**src/rtl/adc_scan_ctrl.sv**
```systemverilog
// ADC conversion initiator: round-robin scan of the channels enabled in ch_mask,
// with start/ready handshake, per-sample strobe and a sticky timeout flag.
module adc_scan_ctrl #(
  parameter int NUM_CH  = 8,
  parameter int DATA_W  = 14,
  parameter int DIV_BIT = 5,
  parameter int SETTLE  = 16,
  parameter int TIMEOUT = 4095
) (
  input  logic                      clk,
  input  logic                      rst_n,
  input  logic                      enable,
  input  logic [NUM_CH-1:0]         ch_mask,
  output logic                      adc_clk,
  output logic                      adc_start,
  input  logic                      adc_ready,
  input  logic [DATA_W-1:0]         adc_value,
  output logic [$clog2(NUM_CH)-1:0] adc_channel_ind,
  output logic [3:0]                adc_counts,
  output logic                      sample_valid,
  output logic [$clog2(NUM_CH)-1:0] sample_ch,
  output logic [DATA_W-1:0]         sample_data,
  output logic [DATA_W-1:0]         adc_current_0,
  output logic                      timeout_err
);

  localparam int CH_W  = $clog2(NUM_CH);
  localparam int CNT_W = DIV_BIT + 1;
  localparam int TMR_W = $clog2(TIMEOUT + 1);

  typedef enum logic [2:0] {IDLE, SELECT, START, WAIT_RDY, CAPTURE, NEXT} state_t;

  state_t             state, state_nx;
  logic [CNT_W-1:0]   clk_count;
  logic [TMR_W-1:0]   tmr;
  logic [CH_W-1:0]    ptr, ptr_nx;
  logic               load_ptr, capture, timed_out, skip_wait;
  logic               rdy_s1, rdy_s2, rdy_prev, rdy_rise;

  function automatic logic [CH_W-1:0] next_enabled(input logic [CH_W-1:0] cur,
                                                   input logic [NUM_CH-1:0] mask);
    logic [CH_W-1:0] pick;
    logic [CH_W-1:0] c;
    logic            found;
    pick  = cur;
    found = 1'b0;
    for (int unsigned i = 1; i <= NUM_CH; i++) begin
      c = CH_W'((32'(cur) + i) % NUM_CH);
      if (!found && mask[c]) begin
        pick  = c;
        found = 1'b1;
      end
    end
    return pick;
  endfunction

  always_ff @(posedge clk or negedge rst_n) begin
    if (!rst_n) begin
      clk_count <= '0;
      rdy_s1    <= 1'b0;
      rdy_s2    <= 1'b0;
      rdy_prev  <= 1'b0;
    end else begin
      clk_count <= clk_count + 1'b1;
      rdy_s1    <= adc_ready;
      rdy_s2    <= rdy_s1;
      rdy_prev  <= rdy_s2;
    end
  end

  assign adc_clk   = clk_count[DIV_BIT];
  assign rdy_rise  = rdy_s2 & ~rdy_prev;
  assign adc_start = (state == START) && enable;

  // START is entered on the edge where clk_count wraps, so it spans exactly one
  // full adc_clk period beginning at clk_count = 0 and ends when it reaches all-ones.
  always_comb begin
    state_nx  = state;
    load_ptr  = 1'b0;
    capture   = 1'b0;
    timed_out = 1'b0;
    ptr_nx    = next_enabled(ptr, ch_mask);
    if (!enable) begin
      state_nx = IDLE;
    end else begin
      case (state)
        IDLE: if (|ch_mask) begin
          state_nx = SELECT;
          load_ptr = 1'b1;
        end
        SELECT: if (tmr >= TMR_W'(SETTLE - 1) && clk_count == '1) state_nx = START;
        START:  if (clk_count == '1) state_nx = WAIT_RDY;
        WAIT_RDY: begin
          if (rdy_rise) begin
            state_nx = CAPTURE;
          end else if (tmr == TMR_W'(TIMEOUT - 1)) begin
            state_nx  = NEXT;
            timed_out = 1'b1;
          end
        end
        CAPTURE: begin
          capture  = 1'b1;
          state_nx = NEXT;
        end
        NEXT: if (skip_wait || !rdy_s2) begin
          if (|ch_mask) begin
            state_nx = SELECT;
            load_ptr = 1'b1;
          end else begin
            state_nx = IDLE;
          end
        end
        default: state_nx = IDLE;
      endcase
    end
  end

  always_ff @(posedge clk or negedge rst_n) begin
    if (!rst_n) begin
      state           <= IDLE;
      tmr             <= '0;
      ptr             <= CH_W'(NUM_CH - 1);
      adc_channel_ind <= '0;
      skip_wait       <= 1'b0;
      sample_valid    <= 1'b0;
      sample_ch       <= '0;
      sample_data     <= '0;
      adc_current_0   <= '0;
      adc_counts      <= '0;
      timeout_err     <= 1'b0;
    end else begin
      state        <= state_nx;
      tmr          <= (state_nx != state) ? '0 : tmr + 1'b1;
      sample_valid <= capture;
      if (load_ptr) begin
        ptr             <= ptr_nx;
        adc_channel_ind <= ptr_nx;
      end
      // Remembers, through NEXT, whether the conversion was abandoned.
      if (state == WAIT_RDY) skip_wait <= timed_out;
      if (capture) begin
        sample_data <= adc_value;
        sample_ch   <= ptr;
        adc_counts  <= adc_counts + 1'b1;
        if (ptr == '0) adc_current_0 <= adc_value;
      end
      if (!enable)        timeout_err <= 1'b0;
      else if (timed_out) timeout_err <= 1'b1;
    end
  end

endmodule

```
**config.mk**
```make
export PLATFORM = asap7
export DESIGN_NAME = adc_scan_ctrl
export DESIGN_NICKNAME = d
export VERILOG_FILES = /design/src/rtl/adc_scan_ctrl.sv
export SDC_FILE = /design/constraint.sdc
export NUM_CORES = 1
export LEC_CHECK = 0
export ABC_CLOCK_PERIOD_IN_PS = 1025
export BUFFER_PORTS_ARGS = -buffer_cell BUFx2_ASAP7_75t_R
export CORE_UTILIZATION = 30
export CORNER = TC
export CTS_CLUSTER_DIAMETER = 20
export DETAILED_ROUTE_END_ITERATION = 12
export GPL_ROUTABILITY_DRIVEN = 1
export PLACE_DENSITY = 0.53
export SETUP_SLACK_MARGIN = 15.0
export SYNTH_ARGS = -nofsm -noshare
export SYNTH_HDL_FRONTEND = slang
export SYNTH_SLANG_ARGS = --single-unit
```
**constraint.sdc**
```tcl
# times in ps, capacitances in fF
create_clock -name clk -period 1025 [get_ports clk]
set_clock_uncertainty 15 [all_clocks]
set_input_delay 102.5 -clock clk [delete_from_list [all_inputs] [get_ports clk]]
set_output_delay 102.5 -clock clk [all_outputs]
set_load 5 [all_outputs]
```
==> out/metrics.yaml, run 1 <==
cts_hold_buf: 0
place.gp.congestion: 0.551
hold_class: "input port to flop"
port_buffers: 67
maxCapViolations: 0
ctsResizeCount: 0
die_width_um: 15.9
crit_chain: "INVx1 -> OR4x1 -> INVx1 -> AND3x1 -> NOR2x1 -> AO21x1"
max_stage_delay_ps: 133
placed_cells: 640
drive_gt1_share_pct: 31.1
crit_top_cell: "INVx1"
drtPass1Iterations: 3
clock_latency_ps: 63
ys_seq_area_share_pct: 44.4
p_total_uw: 302
synth_top_area_share_pct: 44.4
end_kind: "flop"
setup-tns-final_ps: 0
path_clk_slew_ps: 20
min_period_over_period_pct: 53.9
min_period_ps: 553
nets: 575
synth_compound_area_share_pct: 19.4
numCtsBuffers: 9
dieArea_um2: 253
vias: 4128
synthXorXnorAreaFrac_pct: 4.54
criticalPathCategory: "flop to flop"
cts_sinks: 68
netlist_area_um2: 58.1
start_kind: "flop"
mostFrequentLayoutCells: "INVx1 (68), DFFASRHQNx1 (68), TIEHIx1 (68), BUFx2 (68), AO21x1 (41)"
start_util_pct: 30.4
yosysTopAreaCell: "DFFASRHQNx1"
grt_pass1_wl_mm: 1.91
m4WireLength_um: 137
routed_wl_mm: 1.20
synth_fa_ha_area_share_pct: 0
path_max_fanout: 27
design.core.area_um2: 191
die_h_um: 15.9
h-tree-depth: 3
setup_viol: 0
power_leakage_nw: 48.5
finalNonFillerCells: 655
clockRootBuffer: "BUFx4"
syn_to_final_growth_pct: 19.0
via_per_inst: 6.30
cts_setup_buffers: 0
overflow: 0
clock_path_buffers: 2
run_status: "complete, no violations"
remaining_drc_errors: 0
grt_use_total_pct: 5.95
yosysUniqueCellTypes: 35
finalMaxSlewViolations: 0
synth_cells: 419
cp.arrival_ps: 595
powerDensity_mw_per_mm2: 4360
synth_comb_area_leader: "simple AND/OR/NAND/NOR gates"
utilization_pct: 36.2
num_io_pins: 68
fmax_ghz: 1.81
worstPathRequired_ps: 1067
rsz0062_at_grt: "no"
finalHoldViolCount: 0
n_antenna_cell: 0
relSlewSlack_pct: 27.1
drt_iter0_drc: 114
wl_m2_um: 525
antenna_left: 0
wl_per_cell_um: 1.83
synthSimpleGateAreaFrac_pct: 23.4
yosys_warnings: 1
grt_max_degree: 37
vdd_drop_max_mv: 1.07
hpwl_um: 913
ys_ff_latch: 68
critPathSlowestCell: "AND3x1"
worst_slew_pin_slew_ps: 233
synth_area_leaders: "DFFASRHQNx1 (44%), AO21x1 (6.2%), INVx1 (5.1%), AND2x2 (4.8%), OA211x2 (4.0%)"
grt_pass1_vias: 3737
avgSynthCellArea_um2: 0.139
wl_m3_um: 505
cts_tree: "done"
num_rows: 51
-- critical path, delay by kind of cell, from the launching register on --
family                 cells  cell delay [ps]
and+or+nand+nor            3              268
buffers and inverters      2              138
DFF                        1               80
AOI/OAI and AO/OA          1               28
-- per-layer routing --
layer | up-vias | share of wire [%] | global-route usage [%]
M5 | 0 | 2.7 | 2.21
M3 | 221 | 42 | 9.81
M7 | - | 0 | 0
M2 | 2295 | 44 | 15.5
M4 | 29 | 11 | 2.07
M6 | 0 | 0 | 0
M1 | 1583 | - | -
-- power breakdown --
| part | total [mW] | internal [mW] | switching, mW | leakage (nW) |
|---|---|---|---|---|
| Sequential | 0.0745 | 0.0663 | 0.00818 | 11.7 |
| Clock | 0.0597 | 0.0337 | 0.0260 | 2.40 |
| Combinational | 0.168 | 0.0748 | 0.0928 | 34.4 |
| Total | 0.302 | 0.175 | 0.127 | 48.5 |
-- through the flow --
stage          hold slack [ps]  area (um^2)  setup WS [ps]
2_1_floorplan             31.6         61.0            632
3_3_place_gp              32.3         67.3            463
3_5_place_dp              32.6         67.3            453
4_1_cts                   21.4         69.2            475
5_1_grt                   18.3         69.2            441
6_report                  24.5         69.2            472
-- registers in the layout, indices dropped and copies added (netlist names), 3 cells and up --
signal / count
clk_count: 6
sample_data: 14
adc_counts: 4
sample_ch: 3
adc_channel_ind: 3
tmr: 12
state: 3
adc_current_0: 14
ptr: 3
-- Yosys cell counts, drive strengths merged --
master	instances
INV	68
AO221	4
OA21	13
XNOR2	11
AOI211	3
OA221	1
BUF	17
OA211	20
OAI22	1
NAND2	26
OR5	2
TIEHI	1
NOR3	2
AO32	2
NOR2	22
NAND3	1
AND3	16
AND2	34
OR4	7
AOI21	5
AO22	2
AND4	10
OR2	8
OAI21	9
OR3	17
AND5	1
XOR2	5
DFFASRHQN	68
AO21	41
AOI221	2
-- layout make-up --
class	instances	area, um^2
clock buffers	15	1.90
fillers	965	122
inverters	68	2.97
multi-input cells	265	27.5
flip-flops and latches	68	25.8
well taps	102	2.97
tie cells	68	2.97
repair buffers	69	5.06
-- kinds of logic (layout without fill, tap and decap cells) --
family / count (synthesis) / count (layout)
AOI/OAI and AO/OA: 103 / 103
xor gates and xnor gates: 16 / 16
buffers and inverters: 85 / 152
DFF: 68 / 68
other: 1 / 68
and+or+nand+nor: 146 / 146
-- path summary, 6_finish.rpt --
| kind | cells past startpoint | slack (ps) | to | from |
|---|---|---|---|---|
| worst max-delay path | 6 | 472 | adc_current_0[1] | state[0] |
| worst min-delay path | 1 | 25 | rdy_s1 | adc_ready |
| worst max register to register | 6 | 472 | adc_current_0[1] | state[0] |
| worst min register to register | 1 | 30 | rdy_s2 | rdy_s1 |
| max in group asynchronous | 2 | 793 | ptr[2] | rst_n |
| min in group asynchronous | 1 | 46 | clk_count[3] | rst_n |
(Power assumes the default switching activity.)
==> run 2, diff against run 1 <==
ABC_AREA = 1   (was not set)
ABC_CLOCK_PERIOD_IN_PS = 459   (was 1025)
PLACE_DENSITY = 0.55   (was 0.53)
clock period = 459 ps   (was 1025 ps; I/O delays follow)
==> run 2 against run 1 <==
Net effect: global-route usage is 0.25 points lower; largest power group unchanged; flip-flop and latch count stayed put; register-to-register slack worse by 430 ps; critical path type unchanged; sequential power is 99% higher; critical path depth is 5 higher; synthesized cell count is 3.8% higher; non-clock buffer count is 29 higher; total power grew to 2.6 times the previous value; area after synthesis is 3.8% higher.
==> out/metrics.yaml, run 2 <==
final_common_cell: "BUFx2"
wl_per_cell_um: 1.68
grt_use_total_pct: 5.70
min_period_ps: 416
ys_seq_area_share_pct: 42.7
design_area_um2: 74.3
place.gp.congestion: 0.561
synth_comb_area_leader: "simple AND/OR/NAND/NOR gates"
clock_path_buffers: 2
num_rows: 52
yosys_warnings: 1
nets: 622
holdPathStages: 2
r2r_end: "ptr[2]"
run_status: "complete, no violations"
synth_ff_type: "DFFASRHQNx1"
yosysTopAreaCell: "DFFASRHQNx1"
netlist_area_um2: 60.3
dieArea_um2: 262
antenna_left: 0
seq_area_um2: 25.8
maxCapViolations: 0
hpwl_um: 903
cts_tree: "done"
powerDensity_mw_per_mm2: 10800
num_io_pins: 68
port_buffers: 67
critPathTopFamily: "simple AND/OR/NAND/NOR gates"
fmax_ghz: 2.40
routed_wl_mm: 1.19
start_util_pct: 30.4
p_comb_share_pct: 65.1
drtPass1Iterations: 4
cp.arrival_ps: 447
n_antenna_cell: 0
synth_fa_ha_area_share_pct: 0
via_per_inst: 5.86
worstPathRequired_ps: 490
holdPathEnd: "timeout_err"
clock_latency_ps: 64
synth_top_area_share_pct: 42.7
die_width_um: 16.2
remaining_drc_errors: 0
vdd_drop_max_mv: 3.62
hp-start: "enable"
r2r_slack_ps: 43
avgSynthCellArea_um2: 0.139
reg_top3: "adc_current_0 x14, sample_data x14, tmr x12"
end_kind: "flop"
path_max_fanout: 7
clockRootBuffer: "BUFx4"
synth_area_leaders: "DFFASRHQNx1 (43%), NAND2x1 (6.7%), XOR2x2 (6.6%), INVx1 (5.4%), OAI21x1 (5.2%)"
synthSimpleGateAreaFrac_pct: 25.4
syn_to_final_growth_pct: 23.2
path_buf_inv: 1
pwr-share-seq_pct: 18.5
placed_area_um2: 70.9
mostFrequentLayoutCells: "BUFx2 (86), INVx1 (74), DFFASRHQNx1 (68), TIEHIx1 (68), NAND2x1 (46)"
grt_pass1_vias: 4027
relSlewSlack_pct: 20.9
max_stage_delay_ps: 62
synthXorXnorAreaFrac_pct: 7.45
crit_chain: "BUFx6f -> XOR2x2 -> OAI21x1 -> AOI21x1 -> NOR2x2 -> NAND2x2 -> NOR3x2 -> NAND3x1 -> AND2x4 -> AOI21x1 -> OAI21x1"
synth_compound_area_share_pct: 16.6
finalHoldViolCount: 0
place_ws_ps: 21.2
p_clk_share_pct: 16.4
hold_class: "input port to flop"
overflow: 0
path_clk_slew_ps: 22
p_switching_uw: 398
multi_input_area_um2: 29.8
ys_ff_latch: 68
h-tree-depth: 3
criticalPathCategory: "flop to flop"
cts_sinks: 68
synth_cells: 435
drive_gt1_share_pct: 31.4
min_period_over_period_pct: 90.7
rsz0062_at_grt: "no"
netlist_top_cells_count: "INVx1 (74), DFFASRHQNx1 (68), NAND2x1 (46)"
utilization_pct: 37.4
setup-tns-final_ps: 0
finalMaxSlewViolations: 0
r2r_cells: 11
drt_iter0_drc: 103
setup_slack_ps: 42.9
switching_share_pct: 49.8
vias: 4134
critPathSlowestCell: "DFFASRHQNx1"
die_h_um: 16.2
grt_max_degree: 53
p_int_uw: 401
nFillCells: 1027
grt_pass1_wl_mm: 1.93
r2r_start: "ptr[0]"
yosysMostFrequentCell: "INVx1"
design.core.area_um2: 199
setup_viol: 0
yosysUniqueCellTypes: 30
async_flop_share_pct: 100
numCtsBuffers: 9
whs_ps: 5.58
worst_slew_pin_slew_ps: 253
start_kind: "flop"
power_leakage_nw: 57.5
run 2: logic make-up after synthesis:
family / after synthesis
AND/OR/NAND/NOR: 152
AO/OA/AOI/OAI: 95
buffers and inverters: 91
flip-flops: 68
XOR/XNOR: 28
other: 1
run 2: worst max-delay path by stage:
stage                 from            endpoint  slack [ps]  depth (start not counted)
finish              ptr[0]              ptr[2]          43                         11
global route        ptr[0]              ptr[2]          27                         11
CTS                 ptr[0]              ptr[2]          26                         11
detailed placement  ptr[0]              ptr[2]          21                         11
global placement    ptr[0]  adc_channel_ind[2]          31                         10
floorplan           ptr[0]  adc_channel_ind[2]          52                         11
run 2: metrics by stage:
stage	instances	power [mW]
after detailed placement	670	0.665
after floorplan	502	0.609
after global placement	670	0.662
after global routing	705	0.833
final	705	0.799
after CTS	703	0.798
run 2: power groups by stage:
stage / combinational [mW] / clock (mW) / sequential (mW)
after floorplan: 0.458 / 0 / 0.152
after global placement: 0.504 / 0 / 0.158
after detailed placement: 0.507 / 0 / 0.158
after CTS: 0.510 / 0.134 / 0.154
after global routing: 0.545 / 0.140 / 0.149
final: 0.520 / 0.131 / 0.148
run 2: metal layers:
layer | vias up | share of wire (%) | track usage, % | routed length [um]
M2 | 2296 | 41 | 12.9 | 489
M5 | 0 | 3.6 | 1.66 | 43
M6 | 0 | 0 | 0 | 0
M1 | 1633 | - | - | -
M4 | 44 | 6.7 | 2.18 | 79
M3 | 161 | 48 | 11.2 | 573
M7 | - | 0 | 0 | 0
run 2: what timing repair did:
item,4_1_cts,5_1_grt
endpoints found under the setup margin,0,4
endpoints found under the hold margin,26,0
setup buffers,0,2
gates resized for setup,0,0
hold buffers,17,0
run 2: final cells by class:
class	instances	area share, %
multi-input combinational	275	40.1
clock inverter	2	0.216
inverter	76	4.51
timing repair buffer	98	10.1
clock buffer	14	2.26
sequential	68	34.7
tie	68	4.00
tap	104	4.08
==> run 3, diff against run 2 <==
PLACE_DENSITY = not set   (was 0.55)
PLACE_DENSITY_LB_ADDON = 0.05   (was not set)
==> run 3 against run 2 <==
Net effect: via count grew 0.85%; sequential power is essentially flat; cell area grew 0.39%; critical path depth is the same; sequential share of layout area shrank 0.14 points; flip-flop and latch count is the same; fmax shrank 2.6%; total power grew 1.4%; register-to-register slack lost 11 ps; critical path type unchanged.
==> out/metrics.yaml, run 3 (same netlist as run 2, synthesis figures left out) <==
hold_class: "input port to flop"
switching_share_pct: 50.1
clock_path_buffers: 2
grt_pass1_vias: 4025
final_common_cell: "BUFx2"
setup_viol: 0
num_io_pins: 68
p_int_uw: 404
vias: 4169
maxCapViolations: 0
wl_per_cell_um: 1.82
mostFrequentLayoutCells: "BUFx2 (87), INVx1 (74), DFFASRHQNx1 (68), TIEHIx1 (68), NAND2x1 (46)"
min_period_ps: 427
clock_latency_ps: 64
worst_slew_pin_slew_ps: 180
die_h_um: 16.2
end_kind: "flop"
drt_iter0_drc: 97
path_max_fanout: 6
num_rows: 52
crit_start: "ptr[1]"
p_comb_share_pct: 65.1
wl_m2_um: 542
multi_input_area_um2: 29.8
finalMaxSlewViolations: 0
seq_area_um2: 25.8
fmax_ghz: 2.34
r2r_start: "ptr[1]"
grt_pass1_wl_mm: 2.04
start_util_pct: 30.4
grt_use_total_pct: 6.15
whs_ps: 5.89
hpwl_um: 979
finalHoldViolCount: 0
remaining_drc_errors: 0
dieArea_um2: 262
grt_max_degree: 29
placed_cells: 669
die_width_um: 16.2
reg_top3: "adc_current_0 x14, sample_data x14, tmr x12"
p_clk_share_pct: 16.4
port_buffers: 67
path_clk_slew_ps: 23
rsz0062_at_grt: "yes"
powerDensity_mw_per_mm2: 10900
p_total_uw: 811
routed_wl_mm: 1.29
place.gp.congestion: 0.550
via_per_inst: 5.88
utilization_pct: 37.6
p_switching_uw: 406
start_kind: "flop"
relSlewSlack_pct: 43.9
hp-start: "adc_value[11]"
power_leakage_nw: 57.6
numCtsBuffers: 9
syn_to_final_growth_pct: 23.7
criticalPathCategory: "flop to flop"
nets: 627
wl_m3_um: 643
worstPathRequired_ps: 488
m4WireLength_um: 54
drtPass1Iterations: 3
finalNonFillerCells: 709
setup-tns-final_ps: 0
vdd_drop_max_mv: 3.23
n_antenna_cell: 0
pwr-share-seq_pct: 18.4
drive_gt1_share_pct: 31.9
run_status: "complete, no violations"
cp.arrival_ps: 456
min_period_over_period_pct: 93.1
cts_tree: "done"
cts_sinks: 68
overflow: 0
antenna_left: 0
h-tree-depth: 3
nFillCells: 1076
clockRootBuffer: "BUFx4"
design.core.area_um2: 199
## run 3: path summary, 6_finish.rpt
check | to | slack (ps) | depth (start not counted)
min in group asynchronous | adc_current_0[6] | 13 | 3
worst min register to register | rdy_s2 | 30 | 1
worst max register to register | ptr[2] | 32 | 11
worst min-delay path | adc_current_0[11] | 6 | 3
max in group asynchronous | tmr[11] | 320 | 4
worst max-delay path | ptr[2] | 32 | 11
## run 3: metrics by stage
step | setup WS [ps] | instance area (um^2)
final | 31.6 | 74.6
after detailed placement | 7.06 | 70.8
after global routing | 12.6 | 74.6
after floorplan | 52.1 | 63.2
after global placement | 13.9 | 70.8
after CTS | 25.9 | 74.4
## run 3: critical path, stage by stage, from the launching register on
cell         delay (ps)
DFFASRHQNx1          78
BUFx6f               30
XNOR2x2              42
OAI21x1              21
AOI21x1              30
NOR2x2               31
NAND2x2              31
NOR3x2               33
NAND3x1              38
AND2x4               28
AOI21x1              13
OAI21x1              14
## run 3: power by group through the flow
| stage | Clock, mW | Combinational [mW] | Sequential, mW |
|---|---|---|---|
| after floorplan | 0 | 0.458 | 0.152 |
| after global placement | 0 | 0.509 | 0.160 |
| after detailed placement | 0 | 0.511 | 0.159 |
| after CTS | 0.137 | 0.522 | 0.154 |
| after global routing | 0.142 | 0.555 | 0.150 |
| final | 0.133 | 0.528 | 0.149 |
## run 3: what timing repair did
| item | CTS | global route |
|---|---|---|
| setup endpoints to repair | 4 | 4 |
| pin swaps | 0 | 0 |
| hold endpoints to repair | 48 | 0 |
| gates resized for setup | 0 | 0 |
| setup buffers | 3 | 2 |
| hold buffers | 20 | 0 |
## run 3: layout make-up
| cell class | count | share of cell area (%) |
|---|---|---|
| sequential | 68 | 34.6 |
| timing repair buffer | 103 | 10.5 |
| tie | 68 | 3.99 |
| multi-input combinational | 275 | 40.0 |
| clock buffer | 13 | 2.25 |
| inverter | 76 | 4.50 |
| clock inverter | 2 | 0.235 |
| tap | 104 | 4.07 |
## run 3: per-layer routing
| metal | up-vias | global-route usage [%] | share of wire (%) |
|---|---|---|---|
| M4 | 51 | 1.96 | 4.2 |
| M7 | - | 0 | 0 |
| M2 | 2353 | 13.6 | 42 |
| M6 | 0 | 0 | 0 |
| M3 | 123 | 12.4 | 50 |
| M5 | 0 | 2.06 | 3.9 |
| M1 | 1642 | - | - |
